===== config.mk =====
export PLATFORM = asap7
export DESIGN_NAME = mimo_sym_packer
export DESIGN_NICKNAME = d
export VERILOG_FILES = /design/src/rtl/mimo_sym_packer.sv
export SDC_FILE = /design/constraint.sdc
export NUM_CORES = 1
export LEC_CHECK = 0
export BUFFER_PORTS_ARGS = -buffer_cell BUFx2_ASAP7_75t_R
export CORE_MARGIN = 1.5
export CORE_UTILIZATION = 65
export CORNER = BC
export CTS_BUF_LIST = BUFx16f_ASAP7_75t_R
export CTS_CLUSTER_SIZE = 28
export DETAILED_ROUTE_END_ITERATION = 12
export GPL_ROUTABILITY_DRIVEN = 1
export PLACE_DENSITY = 0.84
export SYNTH_ARGS = -nofsm -noshare
export SYNTH_HDL_FRONTEND = slang
export SYNTH_SLANG_ARGS = --single-unit
export TNS_END_PERCENT = 5

===== constraint.sdc =====
# times in ps, capacitances in fF
create_clock -name clk -period 610 [get_ports clk]
set_input_delay 122 -clock clk [delete_from_list [all_inputs] [get_ports clk]]
set_output_delay 122 -clock clk [all_outputs]
set_load 2 [all_outputs]

===== src/rtl/mimo_sym_packer.sv =====
// Packs detected 4x4 QPSK vectors (one byte each) into 32-bit words with frame marking and an
// output FIFO. Define SYM_PACK_GRAY_EN to Gray-map each 2-bit symbol index before packing.
module mimo_sym_packer #(
  parameter int unsigned FIFO_DEPTH = 4,
  parameter int unsigned FRAME_LEN  = 16
) (
  input  logic                          clk,
  input  logic                          rst_n,
  input  logic                          in_valid,
  output logic                          in_ready,
  input  logic [2:0]                    demod_1,
  input  logic [2:0]                    demod_2,
  input  logic [2:0]                    demod_3,
  input  logic [2:0]                    demod_4,
  output logic                          out_valid,
  input  logic                          out_ready,
  output logic [31:0]                   out_data,
  output logic                          out_last,
  output logic [2:0]                    out_bytes,
  output logic [$clog2(FIFO_DEPTH):0]   fifo_count
);

  localparam int unsigned PtrW = $clog2(FIFO_DEPTH);
  localparam int unsigned CntW = PtrW + 1;
  localparam int unsigned VecW = (FRAME_LEN > 1) ? $clog2(FRAME_LEN) : 1;

  function automatic logic [1:0] map_sym(input logic [1:0] idx);
`ifdef SYM_PACK_GRAY_EN
    return {idx[1], idx[1] ^ idx[0]};
`else
    return idx;
`endif
  endfunction

  logic [7:0]      vec_byte;
  logic            unused_msb;
  logic            accept, pop, push, word_done, frame_end;
  logic [31:0]     push_data;
  logic [2:0]      push_bytes;

  logic [23:0]     pack_reg_q, pack_reg_d;
  logic [1:0]      pack_cnt_q, pack_cnt_d;
  logic [VecW-1:0] vec_cnt_q, vec_cnt_d;
  logic [PtrW-1:0] wr_ptr_q, wr_ptr_d, rd_ptr_q, rd_ptr_d;
  logic [CntW-1:0] count_q, count_d;

  logic [31:0]     mem_data_q  [FIFO_DEPTH];
  logic [2:0]      mem_bytes_q [FIFO_DEPTH];
  logic            mem_last_q  [FIFO_DEPTH];

  assign vec_byte   = {map_sym(demod_4[1:0]), map_sym(demod_3[1:0]),
                       map_sym(demod_2[1:0]), map_sym(demod_1[1:0])};
  assign unused_msb = ^{demod_1[2], demod_2[2], demod_3[2], demod_4[2]};

  always_comb begin
    accept     = in_valid & in_ready;
    pop        = out_valid & out_ready;
    frame_end  = (vec_cnt_q == VecW'(FRAME_LEN - 1));
    word_done  = (pack_cnt_q == 2'd3) | frame_end;
    push       = accept & word_done;
    // Upper bytes beyond the new one stay zero because pack_reg clears after every push.
    push_data  = {8'h00, pack_reg_q};
    push_data[8*pack_cnt_q +: 8] = vec_byte;
    push_bytes = {1'b0, pack_cnt_q} + 3'd1;
  end

  always_comb begin
    pack_reg_d = pack_reg_q;
    pack_cnt_d = pack_cnt_q;
    vec_cnt_d  = vec_cnt_q;
    if (accept) begin
      vec_cnt_d = frame_end ? '0 : vec_cnt_q + VecW'(1);
      if (word_done) begin
        pack_reg_d = '0;
        pack_cnt_d = '0;
      end else begin
        pack_reg_d = push_data[23:0];
        pack_cnt_d = pack_cnt_q + 2'd1;
      end
    end
    wr_ptr_d = wr_ptr_q + PtrW'(push);
    rd_ptr_d = rd_ptr_q + PtrW'(pop);
    count_d  = count_q + CntW'(push) - CntW'(pop);
  end

  always_ff @(posedge clk or negedge rst_n) begin
    if (!rst_n) begin
      pack_reg_q <= '0;
      pack_cnt_q <= '0;
      vec_cnt_q  <= '0;
      wr_ptr_q   <= '0;
      rd_ptr_q   <= '0;
      count_q    <= '0;
    end else begin
      pack_reg_q <= pack_reg_d;
      pack_cnt_q <= pack_cnt_d;
      vec_cnt_q  <= vec_cnt_d;
      wr_ptr_q   <= wr_ptr_d;
      rd_ptr_q   <= rd_ptr_d;
      count_q    <= count_d;
    end
  end

  // Storage needs no reset: outputs are gated by the count.
  always_ff @(posedge clk) begin
    if (push) begin
      mem_data_q[wr_ptr_q]  <= push_data;
      mem_bytes_q[wr_ptr_q] <= push_bytes;
      mem_last_q[wr_ptr_q]  <= frame_end;
    end
  end

  always_comb begin
    in_ready   = (count_q != CntW'(FIFO_DEPTH));
    out_valid  = (count_q != '0);
    out_data   = out_valid ? mem_data_q[rd_ptr_q]  : '0;
    out_bytes  = out_valid ? mem_bytes_q[rd_ptr_q] : '0;
    out_last   = out_valid ? mem_last_q[rd_ptr_q]  : 1'b0;
    fifo_count = count_q;
  end

endmodule


==> results.toml, run 1 <==
[status]
status = "finished clean"

[die]
initial_core_util_pct = 66.5
io_pins = 57
coreArea_um2 = 193
dieArea_um2 = 291
die-width_um = 17.1
row_count = 51
die_y_um = 17.1

[clock_tree]
cts_resized = 0
cts_inserted_buffers = 17
cts_tree = "built"
root_buffer = "BUFx16f"
cts.path.max_buffers = 2
cts_num_sinks = 181
postCtsSetupBuffers = 0
insertion_delay_ps = 49
holdBufCountCts = 0
htreeDepth = 4
cts.reportedPaths.clkPinSlew_ps = 10

[setup_path]
end_kind = "primary output"
start_kind = "flop"
crit_required_ps = 488
cp_max_fo = 80
worstSetupPathType = "reg -> out"
crit_arrival_ps = 295

[routing]
wire_per_inst_um = 2.19
m4_length_um = 326
via_per_inst = 7.85
vias = 8900
drt-total-wl_um = 2490
drc = 0
ant_nets = 0
wl_m2_um = 852
drt_iter0_markers = 289
wl_m3_um = 1270
firstDrtPassIters = 5

[layout]
stdcell_count = 1134
drive_gt1_share_pct = 29.1
area_growth_pct = 7.58
final_nets = 1036
n_fill_cell = 998
diodes = 0

[placed_design]
port-buffer-count = 52
hpwl_um = 1440
placedCellCount = 1102
gp_congestion = 0.548

[synthesis]
syn_area_um2 = 129
synthDistinctLibCells = 34
postSynthAreaPerCell_um2 = 0.130
yosysWarningCount = 1
syn_inst = 985
ys.flop_type = "DFFHQNx1"
async_flop_share_pct = 20.4
ys_ff_latch = 181
ys_seq_area_share_pct = 43.6

[sta]
finalCritPeriodShare_pct = 68.3
grt_setup_unrepaired = "no"
tightest_slew_ps = 240
setup_viol = 0
report.final.slew_viol_count = 0
slew_headroom_pct = 24.9
fin_skew_ps = 5.44
max_freq_ghz = 2.40
min_period_ps = 417
setup-tns-final_ps = 0
hold_viol = 0

[global_routing]
grt_pass1_wl_um = 3960
gr-usage-all-layers_pct = 10.6
overflow = 0
grt_pass1_vias = 7932
grt_max_degree = 91

[power_and_ir_drop]
power_density_mw_per_mm2 = 20500
vdd_drop_max_uv = 6000
p_leak_nw = 77.2

[worst_hold_path]
min-delay-path-class = "reg -> reg"

[flow_run]
maxCapViolations = 0
## final timing paths
| check | startpoint | to | slack (ps) | cells past startpoint |
|---|---|---|---|---|
| min in group asynchronous | rst_n | fifo_count[2] | 91 | 1 |
| setup / recovery | rd_ptr_q[1] | out_data[18] | 193 | 4 |
| hold / removal | mem_data_q[3][4] | mem_data_q[3][4] | 36 | 1 |
| setup reg to reg | pack_cnt_q[0] | mem_data_q[3][23] | 232 | 5 |
| max in group asynchronous | rst_n | pack_reg_q[16] | 480 | 1 |
| hold reg to reg | mem_data_q[3][4] | mem_data_q[3][4] | 36 | 1 |
## through the flow
| stage | setup WS, ps | hold slack (ps) | total power, mW | cell area [um2] | utilization [%] |
|---|---|---|---|---|---|
| 2_1_floorplan | 290 | 35.2 | 2.16 | 130 | - |
| 3_3_place_gp | 257 | 35.9 | 2.34 | 131 | 67.9 |
| 3_5_place_dp | 256 | 36.3 | 2.35 | 131 | 67.9 |
| 4_1_cts | 206 | 36.5 | 2.83 | 138 | 71.5 |
| 5_1_grt | 194 | 37.2 | 2.92 | 138 | 71.5 |
| 6_report | 193 | 36.2 | 2.84 | 138 | 71.5 |
## critical path, stage by stage, from the launching register on
cell and delay, ps:
DFFASRHQNx1 71, BUFx6f 34, OA211x2 53, OA21x2 17, BUFx2 16
## power breakdown
part           switching, mW  leakage, nW  internal (mW)
registers              0.166         25.6          0.827
clock network          0.195         6.85          0.294
logic                  0.659         44.7          0.695
total                   1.02         77.2           1.82
## routing by layer
metal / track usage (%) / vias to the layer above / part of all wire, %
M1: - / 3388 / -
M2: 24.3 / 4848 / 34
M3: 22.1 / 620 / 51
M4: 2.58 / 44 / 13
M5: 2.21 / 0 / 1.7
M6: 0 / 0 / 0
M7: 0 / - / 0
## Yosys cell counts, drive strengths merged (3+ instances only)
cell / count / area share (%)
AND3: 52 / 3.5
XNOR2: 9 / 1.1
DFFASRHQN: 37 / 11
AOI21: 57 / 5.2
AND4: 35 / 2.8
OA21: 112 / 8.9
AND2: 4 / 0.27
AO21: 106 / 7.2
INV: 132 / 4.5
DFFHQN: 144 / 33
NAND2: 100 / 6.9
BUF: 83 / 5.2
OAI22: 8 / 0.91
NOR2: 3 / 0.20
AO22: 16 / 1.6
OA211: 72 / 6.5
## layout by cell type (no fill, tap or decap), drive strengths merged
master / Yosys / layout
BUF: 83 / 81
INV: 132 / 145
OAI22: 8 / 8
OA211: 72 / 72
AO221: 1 / 1
FA: 1 / 1
XOR2: 1 / 1
AND5: 1 / 1
NOR3: 1 / 1
DFFHQN: 144 / 144
DFFASRHQN: 37 / 37
TIEHI: 1 / 37
AO32: 1 / 1
AND2: 4 / 4
XNOR2: 9 / 9
AOI21: 57 / 57
OR4: 2 / 2
AND4: 35 / 35
AO22: 16 / 16
AND3: 52 / 52
NAND2: 100 / 100
NAND3: 2 / 2
OR3: 1 / 1
AOI221: 1 / 1
NOR2: 3 / 3
OR2: 2 / 2
OA21: 112 / 112
AO21: 106 / 106
## cell type report
type | instances | area [um2] | share of cell area, %
tie | 37 | 1.62 | 1.17
inverter | 132 | 5.79 | 4.19
tap | 102 | 2.97 | 2.15
clock buffer | 19 | 6.09 | 4.41
clock inverter | 13 | 0.962 | 0.696
sequential | 181 | 56.0 | 40.5
multi-input combinational | 588 | 60.0 | 43.4
timing repair buffer | 62 | 4.78 | 3.46
## logic make-up after synthesis
| kind of cell | count (synthesis) | share of synthesized area [%] |
|---|---|---|
| compound gates | 374 | 30.7 |
| buf+inv | 215 | 9.69 |
| other cells | 1 | 0.0340 |
| simple gates | 203 | 14.6 |
| flops | 181 | 43.6 |
| xor+xnor | 10 | 1.25 |
| fa+ha+maj | 1 | 0.159 |
## registers in the layout (all words and copies together), names as in the netlist
register and count:
pack_reg_q 24, fifo_count 3, wr_ptr_q 2, vec_cnt_q 4, mem_bytes_q 12, mem_data_q 128, mem_last_q 4, pack_cnt_q 2
rd_ptr_q 2
Power figures use the tool's default switching activity.
==> run 2: changes to the inputs <==
--- a/config.mk
+++ b/config.mk
@@ -7,13 +7,13 @@
 export LEC_CHECK = 0
 export BUFFER_PORTS_ARGS = -buffer_cell BUFx2_ASAP7_75t_R
 export CORE_MARGIN = 1.5
-export CORE_UTILIZATION = 65
+export CORE_UTILIZATION = 55
 export CORNER = BC
 export CTS_BUF_LIST = BUFx16f_ASAP7_75t_R
 export CTS_CLUSTER_SIZE = 28
 export DETAILED_ROUTE_END_ITERATION = 12
 export GPL_ROUTABILITY_DRIVEN = 1
-export PLACE_DENSITY = 0.84
+export PLACE_DENSITY = 0.76
 export SYNTH_ARGS = -nofsm -noshare
 export SYNTH_HDL_FRONTEND = slang
 export SYNTH_SLANG_ARGS = --single-unit
==> constraint.sdc (replaced) <==
# times in ps, capacitances in fF
create_clock -name clk -period 350 [get_ports clk]
set_input_delay 70 -clock clk [delete_from_list [all_inputs] [get_ports clk]]
set_output_delay 70 -clock clk [all_outputs]
set_load 2 [all_outputs]
==> results.toml, run 2 (same netlist as run 1, synthesis figures left out) <==
[status]
status = "finished clean"

[setup_path]
rr_startpoint = "fifo_count[1]"
crit_arrival_ps = 245
end_kind = "primary output"
crit_required_ps = 280
ff2ff_path_depth = 5
rrSetupSlack_ps = 67
start_kind = "flop"
worstSetupEndpoint = "out_data[17]"
crit_path_start = "rd_ptr_q[1]"
worstSetupPathType = "reg -> out"
reg2reg_to = "mem_data_q[3][15]"
cp_max_fo = 62

[global_routing]
overflow = 0
gr-usage-all-layers_pct = 9.05
grt_pass1_vias = 7910
grt_pass1_wl_um = 4020
grt_max_degree = 63

[sta]
report.final.slew_viol_count = 0
max_freq_ghz = 3.17
worst_slack_ps = 34.7
grt_setup_unrepaired = "no"
slew_headroom_pct = 57.4
setup-tns-final_ps = 0
tightest_slew_ps = 136
finalCritPeriodShare_pct = 90.1
fin_skew_ps = 4.19
whs_ps = 36.3
hold_viol = 0
min_period_ps = 315
setup_viol = 0

[layout]
final_cell_mix = "DFFHQNx1 (144), INVx1 (131), OA21x2 (112), AO21x1 (106), NAND2x1 (97)"
top_register = "mem_data_q"
stdcell_count = 1158
final_nets = 1050
area_growth_pct = 9.07
largest_registers = "mem_data_q: 128 flops, pack_reg_q: 24 flops, mem_bytes_q: 12 flops"
diodes = 0
drive_gt1_share_pct = 30.0
post-route-util_pct = 60.9
largest_reg_flops = 128
layout_commonest_cell = "DFFHQNx1"

[routing]
drt-total-wl_um = 2510
firstDrtPassIters = 5
wire_per_inst_um = 2.16
vias = 8871
drc = 0
ant_nets = 0
drt_iter0_markers = 265
via_per_inst = 7.66

[die]
coreArea_um2 = 230
die-width_um = 18.3
row_count = 56
io_pins = 57
initial_core_util_pct = 55.8
die_y_um = 18.3
dieArea_um2 = 334

[placed_design]
hpwl_um = 1510
detailedPlace.worstSlack_ps = 63.5
port-buffer-count = 52
placedCellCount = 1126
gp_congestion = 0.534

[clock_tree]
holdBufCountCts = 0
cts.reportedPaths.clkPinSlew_ps = 12
cts_num_sinks = 181
cts_inserted_buffers = 17
root_buffer = "BUFx16f"
cts_tree = "built"
postCtsSetupBuffers = 0
htreeDepth = 4
insertion_delay_ps = 47
cts.path.max_buffers = 2
cts_resized = 0

[worst_hold_path]
min-delay-path-class = "reg -> reg"

[power_and_ir_drop]
p_leak_nw = 78.9
vdd_drop_max_uv = 10000
power_density_mw_per_mm2 = 35300

[flow_run]
maxCapViolations = 0
## run 2: cell types whose count changed in the layout (fill, tap and decap cells not counted), sizes merged
cell and change:
BUF +14, CKINVDC +1, INV -1
## run 2: cell type report
class / count / area [um2]
well taps: 112 / 3.27
fillers: 1164 / 90.0
repair buffers: 76 / 6.18
inverters: 132 / 5.79
multi-input cells: 588 / 60.0
clock inverters: 13 / 1.20
clock buffers: 19 / 6.09
flip-flops and latches: 181 / 56.0
tie cells: 37 / 1.62
## run 2: per-stage QoR
stage / cell area [um2] / power (mW)
global route: 140 / 5.10
finish: 140 / 4.94
CTS: 140 / 4.95
global placement: 133 / 4.08
detailed placement: 133 / 4.11
floorplan: 130 / 3.76
## run 2: power by group
group	leakage (nW)	switching, mW	total (mW)	internal (mW)
Clock	6.88	0.344	0.856	0.512
Combinational	46.4	1.19	2.39	1.21
Sequential	25.6	0.250	1.69	1.44
Total	78.9	1.78	4.94	3.16
## run 2: worst max-delay path, cell delays in order, from the launching register on
cell         delay (ps)
DFFASRHQNx1          51
BUFx6f               27
OA211x2              47
OA21x2               18
BUFx2                15
## run 2: worst min-delay path by stage
| stage | from | end | slack (ps) | cells after the start |
|---|---|---|---|---|
| 2_1_floorplan | mem_data_q[2][0] | mem_data_q[2][0] | 35 | 1 |
| 3_3_place_gp | mem_data_q[2][4] | mem_data_q[2][4] | 36 | 1 |
| 3_5_place_dp | mem_data_q[2][1] | mem_data_q[2][1] | 36 | 1 |
| 4_1_cts | mem_data_q[2][1] | mem_data_q[2][1] | 36 | 1 |
| 5_1_grt | mem_bytes_q[2][1] | mem_bytes_q[2][1] | 37 | 1 |
| 6_report | mem_data_q[3][0] | mem_data_q[3][0] | 36 | 1 |
## run 2: routing by layer
| layer | wire length (um) | share of wire (%) | track usage (%) | up-vias |
|---|---|---|---|---|
| M7 | 0 | 0 | 0 | - |
| M6 | 0 | 0 | 0 | 0 |
| M5 | 33 | 1.3 | 1.62 | 0 |
| M4 | 306 | 12 | 2.42 | 48 |
| M3 | 1220 | 49 | 18.1 | 580 |
| M2 | 944 | 38 | 21.9 | 4827 |
| M1 | - | - | - | 3416 |
==> run 3: changes to the inputs <==
--- a/config.mk
+++ b/config.mk
@@ -14,6 +14,7 @@
 export DETAILED_ROUTE_END_ITERATION = 12
 export GPL_ROUTABILITY_DRIVEN = 1
 export PLACE_DENSITY = 0.76
+export RECOVER_POWER = 100
 export SYNTH_ARGS = -nofsm -noshare
 export SYNTH_HDL_FRONTEND = slang
 export SYNTH_SLANG_ARGS = --single-unit
==> results.toml, run 3 (same netlist as run 1, synthesis figures left out) <==
[status]
status = "finished clean"

[routing]
m4_length_um = 292
wl_m3_um = 1220
wl_m2_um = 960
ant_nets = 0
drc = 0
drt_iter0_markers = 259
wire_per_inst_um = 2.17
firstDrtPassIters = 6
drt-total-wl_um = 2510
vias = 8867
via_per_inst = 7.66

[worst_hold_path]
min-delay-path-class = "reg -> reg"

[layout]
top_register = "mem_data_q"
sequential_cell_area_um2 = 56.0
largest_registers = "mem_data_q: 128 flops, pack_reg_q: 24 flops, mem_bytes_q: 12 flops"
post-route-util_pct = 60.7
final_cell_mix = "DFFHQNx1 (144), INVx1 (132), OA21x2 (112), AO21x1 (106), NAND2x1 (98)"
final_nets = 1050
diodes = 0
stdcell_count = 1158
area_growth_pct = 8.80
layout_commonest_cell = "DFFHQNx1"
largest_reg_flops = 128
drive_gt1_share_pct = 29.6
n_fill_cell = 1170
multi_input_area_um2 = 60.0

[clock_tree]
cts_resized = 0
cts_num_sinks = 181
cts_inserted_buffers = 17
insertion_delay_ps = 48
htreeDepth = 4
root_buffer = "BUFx16f"
cts.path.max_buffers = 2
cts.reportedPaths.clkPinSlew_ps = 11
holdBufCountCts = 0
postCtsSetupBuffers = 0
cts_tree = "built"

[flow_run]
maxCapViolations = 0

[setup_path]
end_kind = "flop"
worstPathCellList = "OR4x1, AOI221x1, BUFx6f, NAND2x1, BUFx3, AOI21x1"
worstSetupPathType = "reg -> reg"
start_kind = "flop"
slowest_delay_ps = 85
critPathSlowestCell = "NAND2x1"
crit_required_ps = 392
crit_arrival_ps = 360
cp_max_fo = 31

[power_and_ir_drop]
power.internal_mw = 3.16
p_leak_nw = 78.1
vdd_drop_max_uv = 10000
power_density_mw_per_mm2 = 35300
p_clk_share_pct = 17.3
power_frac_seq_pct = 34.2
switching_power_mw = 1.78
total_power_mw = 4.94
swShare_pct = 36.0
pwr-share-comb_pct = 48.4

[die]
die_y_um = 18.3
initial_core_util_pct = 55.8
die-width_um = 18.3
dieArea_um2 = 334
io_pins = 57
row_count = 56
coreArea_um2 = 230

[sta]
min_period_ps = 318
setup_viol = 0
tightest_slew_ps = 180
max_freq_ghz = 3.14
report.final.slew_viol_count = 0
fin_skew_ps = 4.87
finalCritPeriodShare_pct = 90.9
slew_headroom_pct = 43.8
hold_viol = 0
setup-tns-final_ps = 0
grt_setup_unrepaired = "no"

[placed_design]
port-buffer-count = 52
placedCellCount = 1126
hpwl_um = 1510
gp_congestion = 0.534

[global_routing]
overflow = 0
gr-usage-all-layers_pct = 9.05
grt_pass1_wl_um = 4020
grt_max_degree = 63
grt_pass1_vias = 7910
-- run 3: stage by stage --
stage                     area, um2  setup WS [ps]  hold WS (ps)
final                           140           31.8          36.3
after detailed placement        133           63.5          36.3
after CTS                       140           44.1          36.5
after global routing            140           23.6          37.4
after global placement          133           67.8          35.9
after floorplan                 130           69.5          35.2
-- run 3: path summary, 6_finish.rpt --
path,startpoint,end,slack (ps),cells after the start
hold / removal,mem_data_q[3][0],mem_data_q[3][0],36,1
hold reg to reg,mem_data_q[3][0],mem_data_q[3][0],36,1
setup reg to reg,vec_cnt_q[0],mem_data_q[2][6],32,6
max in group asynchronous,rst_n,pack_reg_q[10],275,1
setup / recovery,vec_cnt_q[0],mem_data_q[2][6],32,6
min in group asynchronous,rst_n,pack_reg_q[20],48,1
-- run 3: power by group through the flow --
stage	Combinational, mW	Clock (mW)	Sequential [mW]
6_report	2.39	0.856	1.69
3_5_place_dp	2.39	0	1.72
3_3_place_gp	2.37	0	1.71
4_1_cts	2.40	0.858	1.69
2_1_floorplan	2.08	0	1.68
5_1_grt	2.51	0.878	1.71
-- run 3: routing by layer --
layer / vias to the layer above / share of wire [%] / global-route usage [%]
M1: 3416 / - / -
M4: 51 / 12 / 2.42
M2: 4838 / 38 / 21.9
M3: 562 / 49 / 18.1
M6: 0 / 0 / 0
M5: 0 / 1.4 / 1.62
M7: - / 0 / 0
-- run 3: area by class of cell --
class	count	area share, %
well taps	112	2.34
flip-flops and latches	181	40.1
inverters	132	4.13
tie cells	37	1.16
clock buffers	19	4.36
clock inverters	13	0.855
multi-input cells	588	42.9
repair buffers	76	4.24
-- run 3: critical path, delay by kind of cell (launching register included) --
family	cells	cell delay, ps
buffers and inverters	2	74
AOI/OAI and AO/OA	2	54
DFF	1	54
and+or+nand+nor	2	120
